==> config.mk <==
export PLATFORM = ihp-sg13g2
export DESIGN_NAME = neuron_accumulate
export DESIGN_NICKNAME = d
export VERILOG_FILES = /design/src/rtl/neuron_accumulate.sv
export SDC_FILE = /design/constraint.sdc
export NUM_CORES = 1
export LEC_CHECK = 0
export ABC_AREA = 1
export ABC_CLOCK_PERIOD_IN_PS = 5300
export BUFFER_PORTS_ARGS = -buffer_cell sg13g2_buf_2
export CAP_MARGIN = 20
export CORE_MARGIN = 24
export CORE_UTILIZATION = 55
export DETAILED_ROUTE_END_ITERATION = 8
export MAX_ROUTING_LAYER = Metal4
export PLACE_DENSITY = 0.83
export SKIP_CTS_REPAIR_TIMING = 1
export SYNTH_ARGS = -nofsm -noshare
export SYNTH_HDL_FRONTEND = slang
export SYNTH_SLANG_ARGS = --single-unit
==> constraint.sdc <==
create_clock -name clock -period 5.3 [get_ports clock]
set_input_delay 0.53 -clock clock [delete_from_list [all_inputs] [get_ports clock]]
set_output_delay 0.53 -clock clock [all_outputs]
set_load 0.01 [all_outputs]
==> src/rtl/neuron_accumulate.sv <==
// Serial multiply-accumulate neuron feeding a sigmoid stage; forms bias + sum(w_i*x_i)
// in Q8.8 and, when training, folds the returned delta back into its weights and bias.
module neuron_accumulate #(
    parameter int N          = 2,
    parameter int RATE_SHIFT = 4
) (
    input  logic            clock,
    input  logic            reset,
    input  logic            train,
    input  logic            input_valid,
    input  logic [N*8-1:0]  input_data,
    output logic            input_ready,
    output logic            argument_valid,
    output logic [15:0]     argument_data,
    input  logic            argument_ready,
    input  logic            delta_valid,
    input  logic [15:0]     delta_data,
    output logic            delta_ready
);

    localparam int IDX_W = (N > 1) ? $clog2(N) : 1;

    typedef enum logic [2:0] {IDLE, MAC, ARG, DELTA, UPDATE} state_t;

    state_t                   state_q, state_d;
    logic [IDX_W-1:0]         idx_q, idx_d;
    logic signed [31:0]       acc_q, acc_d;
    logic signed [15:0]       w_q [N];
    logic signed [15:0]       bias_q;
    logic signed [15:0]       arg_q;
    logic signed [15:0]       delta_q;
    logic [7:0]               x_q [N];

    logic                     last;
    logic signed [15:0]       w_sel;
    logic signed [8:0]        x_sel;
    logic signed [24:0]       mac_term;
    logic signed [24:0]       upd_prod;
    logic signed [24:0]       upd_term;
    logic signed [15:0]       bias_step;
    logic signed [15:0]       w_upd;
    logic signed [15:0]       bias_upd;

    function automatic logic signed [15:0] sat16(input logic signed [31:0] v);
        if (v > 32'sd32767)
            return 16'sh7FFF;
        else if (v < -32'sd32768)
            return 16'sh8000;
        else
            return v[15:0];
    endfunction

    assign last      = (idx_q == IDX_W'(N - 1));
    assign w_sel     = w_q[idx_q];
    assign x_sel     = $signed({1'b0, x_q[idx_q]});
    assign mac_term  = 25'(w_sel) * 25'(x_sel);
    // Update step: delta*x is Q8.8*Q0.8 = Q.16, so >>>8 returns to Q8.8 before the rate shift.
    assign upd_prod  = 25'(delta_q) * 25'(x_sel);
    assign upd_term  = upd_prod >>> (8 + RATE_SHIFT);
    assign bias_step = delta_q >>> RATE_SHIFT;
    assign w_upd     = sat16(32'(w_sel) + 32'(upd_term));
    assign bias_upd  = sat16(32'(bias_q) + 32'(bias_step));

    assign input_ready    = (state_q == IDLE);
    assign argument_valid = (state_q == ARG);
    assign delta_ready    = (state_q == DELTA);
    assign argument_data  = arg_q;

    always_comb begin
        state_d = state_q;
        idx_d   = idx_q;
        acc_d   = acc_q;
        case (state_q)
            IDLE: begin
                if (input_valid) begin
                    state_d = MAC;
                    idx_d   = '0;
                    acc_d   = 32'(bias_q) <<< 8;
                end
            end
            MAC: begin
                acc_d = acc_q + 32'(mac_term);
                if (last) state_d = ARG;
                else      idx_d   = idx_q + IDX_W'(1);
            end
            ARG: begin
                if (argument_ready) state_d = train ? DELTA : IDLE;
            end
            DELTA: begin
                if (delta_valid) begin
                    state_d = UPDATE;
                    idx_d   = '0;
                end
            end
            UPDATE: begin
                if (last) state_d = IDLE;
                else      idx_d   = idx_q + IDX_W'(1);
            end
            default: state_d = IDLE;
        endcase
    end

    always_ff @(posedge clock or posedge reset) begin
        if (reset) begin
            state_q <= IDLE;
            idx_q   <= '0;
            acc_q   <= '0;
            arg_q   <= '0;
            bias_q  <= '0;
            for (int i = 0; i < N; i++) w_q[i] <= '0;
        end else begin
            state_q <= state_d;
            idx_q   <= idx_d;
            acc_q   <= acc_d;
            if (state_q == MAC && last) arg_q <= sat16(acc_d >>> 8);
            if (state_q == UPDATE) begin
                w_q[idx_q] <= w_upd;
                if (last) bias_q <= bias_upd;
            end
        end
    end

    // Operand latches: only meaningful after the handshake that loads them.
    always_ff @(posedge clock) begin
        if (state_q == IDLE && input_valid) begin
            for (int i = 0; i < N; i++) x_q[i] <= input_data[8*i +: 8];
        end
        if (state_q == DELTA && delta_valid) delta_q <= delta_data;
    end

endmodule

==> key figures <==
Run status
  – Result of the run: finished with violations
  – Failing checks: max-fanout violations

Die
  – Die footprint: 84,400 sq um
  – Core region area: slightly below 60,000 sq um
  – Initial core utilization: 56.04%
  – Chip width: 290.5 microns
  – Row count: 63
  – Well Taps: 0
  – Die Y: between 200 and 300 microns
  – Top-level I/O count: 57

Setup path
  – Most numerous cell on the critical path: buf_1
  – Slowest CP cell: dfrbpq_2
  – Crit path kind: flip-flop to flip-flop
  – Worst setup EP type: flip-flop
  – CP delay by family, top: buffers and inverters
  – CP bufs+invs: 42
  – Worst reg2reg setup slack: 0.08 ns
  – WP depth: 62
  – R2R cell count: 62
  – RR Startpoint: idx_q
  – Max stage delay on crit path: 0.20 ns
  – Worst EP arrival: 5.46 ns
  – Worst setup SP type: flip-flop
  – Max FO, Critical Path: 8
  – Worst r2r dst: argument_data[0]
  – Worst Path Required: roughly 5.6 ns

Synth
  – Most instantiated cells after synthesis: nand2_1 (534), nor2_1 (329), inv_1 (268), xnor2_1 (236), xor2_1 (207)
  – Post-synthesis sequential area ratio: 19.99%
  – Post-synth top flop: dfrbpq_1
  – #FFs+latches synth: 132
  – Post-synth top area cell: dfrbpq_1
  – Syn_area_per_cell: 11.39 sq um
  – Netlist Area Pre-Place: 32,350 sq um
  – Post-synth top area share: about a fifth
  – Synth Warn #: 1
  – Most frequent cell after synthesis: nand2_1
  – Synth Instances: around 2,800
  – Synth area leaders: dfrbpq_1 (20%), nand2_1 (12%), xnor2_1 (11%)
  – Unique masters post-synth: 36

Route
  – DR vias: approximately 18,000
  – DRT Wirelength: 69,600 microns
  – Metal2 wire length: 35,210 microns
  – DRT Pass-1 Iters: 5
  – DRC violations left: 0
  – Via density: 5.972
  – Metal3 wire length: ~29,000 microns
  – Starting DRT DRC Count: 1,112
  – Top sig layer: Metal4
  – Routed Antenna Nets: 0
  – DR WL Metal4: 5618 microns
  – Wire length per cell: 22.56 microns

Job
  – Max-cap violations: 0

Global routing
  – GRT Total Usage: between 10% and 20%
  – First-pass GRT wire length: 106,500 microns
  – Antenna violations before repair: 0
  – Largest net degree at the start of global routing: 17
  – Vias in the first global route: 16,930
  – Grt total ovfl: 0

Clock network
  – Clock transition at path regs: 0.03 ns
  – CTS Sinks: 132
  – Longest Clk Path Bufs: 3
  – Num CTS Buffers: between 40 and 50
  – H-tree lvl count: 5
  – Clock Latency Late Sink: between 0.3 and 0.4 ns
  – CTS tree: built
  – Clk Tree Root Cell: buf_8

Placed design
  – GP Congestion: 0.6198
  – Pre-CTS setup slack: -0.06305 ns
  – Placed instance count: 2,919
  – Port buffer count: between 50 and 60
  – HPWL after DPL: 54,960 microns
  – Cell Area, Placed: approximately 32,000 sq um

Cells and area
  – Post-Layout Inst Area: 35,110 sq um
  – Multi-input gate area: 22,730 sq um
  – Antenna diodes: 0
  – Final layout net count: roughly 3,100
  – FILL cells: 3,180
  – Area grow syn2layout: 8.531%
  – Layout cell share with drive strength beyond 1: 11.70%
  – Fin cells: 3,085
  – Sequential cell area: 6468 sq um

Timing
  – Fin Clk Skew: 0.01103 ns
  – Max-fanout violation count: 1
  – Fmax: approximately 190 MHz
  – Worst slew pin tran: 0.4516 ns
  – Worst slew margin: roughly four fifths
  – Final count of negative-setup-slack endpoints: 0
  – Final period utilization: 98.42%
  – Final min period: around 5.2 ns
  – PnR worst setup slack: approximately 0.084 ns
  – Final setup TNS: 0 ns
  – Slew Limit Fails: 0
  – Final number of hold-violating endpoints: 0

Min path
  – Hold worst-path end: argument_data[7]
  – WHS Path Cells: 2
  – Hold Crit Start: argument_data[7]
  – Hold/Removal Path Class: flip-flop to flip-flop
==> registers in the layout (all words and copies together) (netlist names) <==
| register | cells |
|---|---|
| x_q | 16 |
| state_q | 3 |
| acc_q | 32 |
| argument_data | 16 |
| w_q | 32 |
| idx_q | 1 |
| bias_q | 16 |
| delta_q | 16 |
==> final cells by class <==
class	count	share of cell area, %
multi-input combinational	2293	64.73
sequential	132	18.42
timing repair buffer	288	7.127
inverter	287	4.713
clock buffer	49	4.284
tie	32	0.6615
clock inverter	4	0.06202
==> layer usage <==
metal	global-route usage, %	up-vias
Metal1	-	9456
Metal2	25.77	8100
Metal3	15.63	869
Metal4	0.8048	0
Metal5	-	-
==> worst register-to-register path: cells and delay by family, from the launching register on <==
| kind | cells | stage delay [ns] |
|---|---|---|
| flip-flops | 1 | 0.20 |
| AND/OR/NAND/NOR | 18 | 1.64 |
| AO/OA/AOI/OAI | 2 | 0.19 |
| buffers and inverters | 42 | 3.08 |
==> per-stage QoR <==
step | utilization, % | hold WS [ns]
2_1_floorplan | - | 0.2692
3_3_place_gp | 56.01 | 0.2841
3_5_place_dp | 56.01 | 0.2905
4_1_cts | 58.65 | 0.2857
5_1_grt | 60.82 | 0.2915
6_report | 60.82 | 0.3006
==> worst max-delay path by stage <==
stage | endpoint | from
global route | argument_data[0] | idx_q
CTS | argument_data[9] | idx_q
finish | argument_data[0] | idx_q
global placement | argument_data[8] | idx_q
floorplan | argument_data[6] | idx_q
detailed placement | argument_data[9] | idx_q
==> cell families after synthesis <==
group	share of synthesized area, %
and+or+nand+nor	36.45
xor gates and xnor gates	19.88
buffers and inverters	10.17
AOI/OAI and AO/OA	12.42
DFF	19.99
muxes	1.066
other	0.02244
==> cell usage in the layout, fill, tap and decap left out, types with 6 or more instances in the layout <==
master	count
nand4_1	8
nor2b_1	50
nand3b_1	14
nand2_1	515
mux2_1	19
buf_4	10
xnor2_1	236
a22oi_1	50
nor2b_2	6
nand3_1	170
a21oi_2	13
inv_1	271
o21ai_1	108
buf_8	45
xor2_1	207
buf_16	16
nand2_2	123
buf_2	79
nor2_2	43
a21o_1	74
nor2_1	319
nand2b_1	88
and2_1	71
a21oi_1	153
dfrbpq_1	131
inv_2	13
buf_1	187
nor3_1	15
tiehi	32
Power is not shown: default switching activity piles up to over one toggle a cycle in this logic, so the estimate is an artifact.
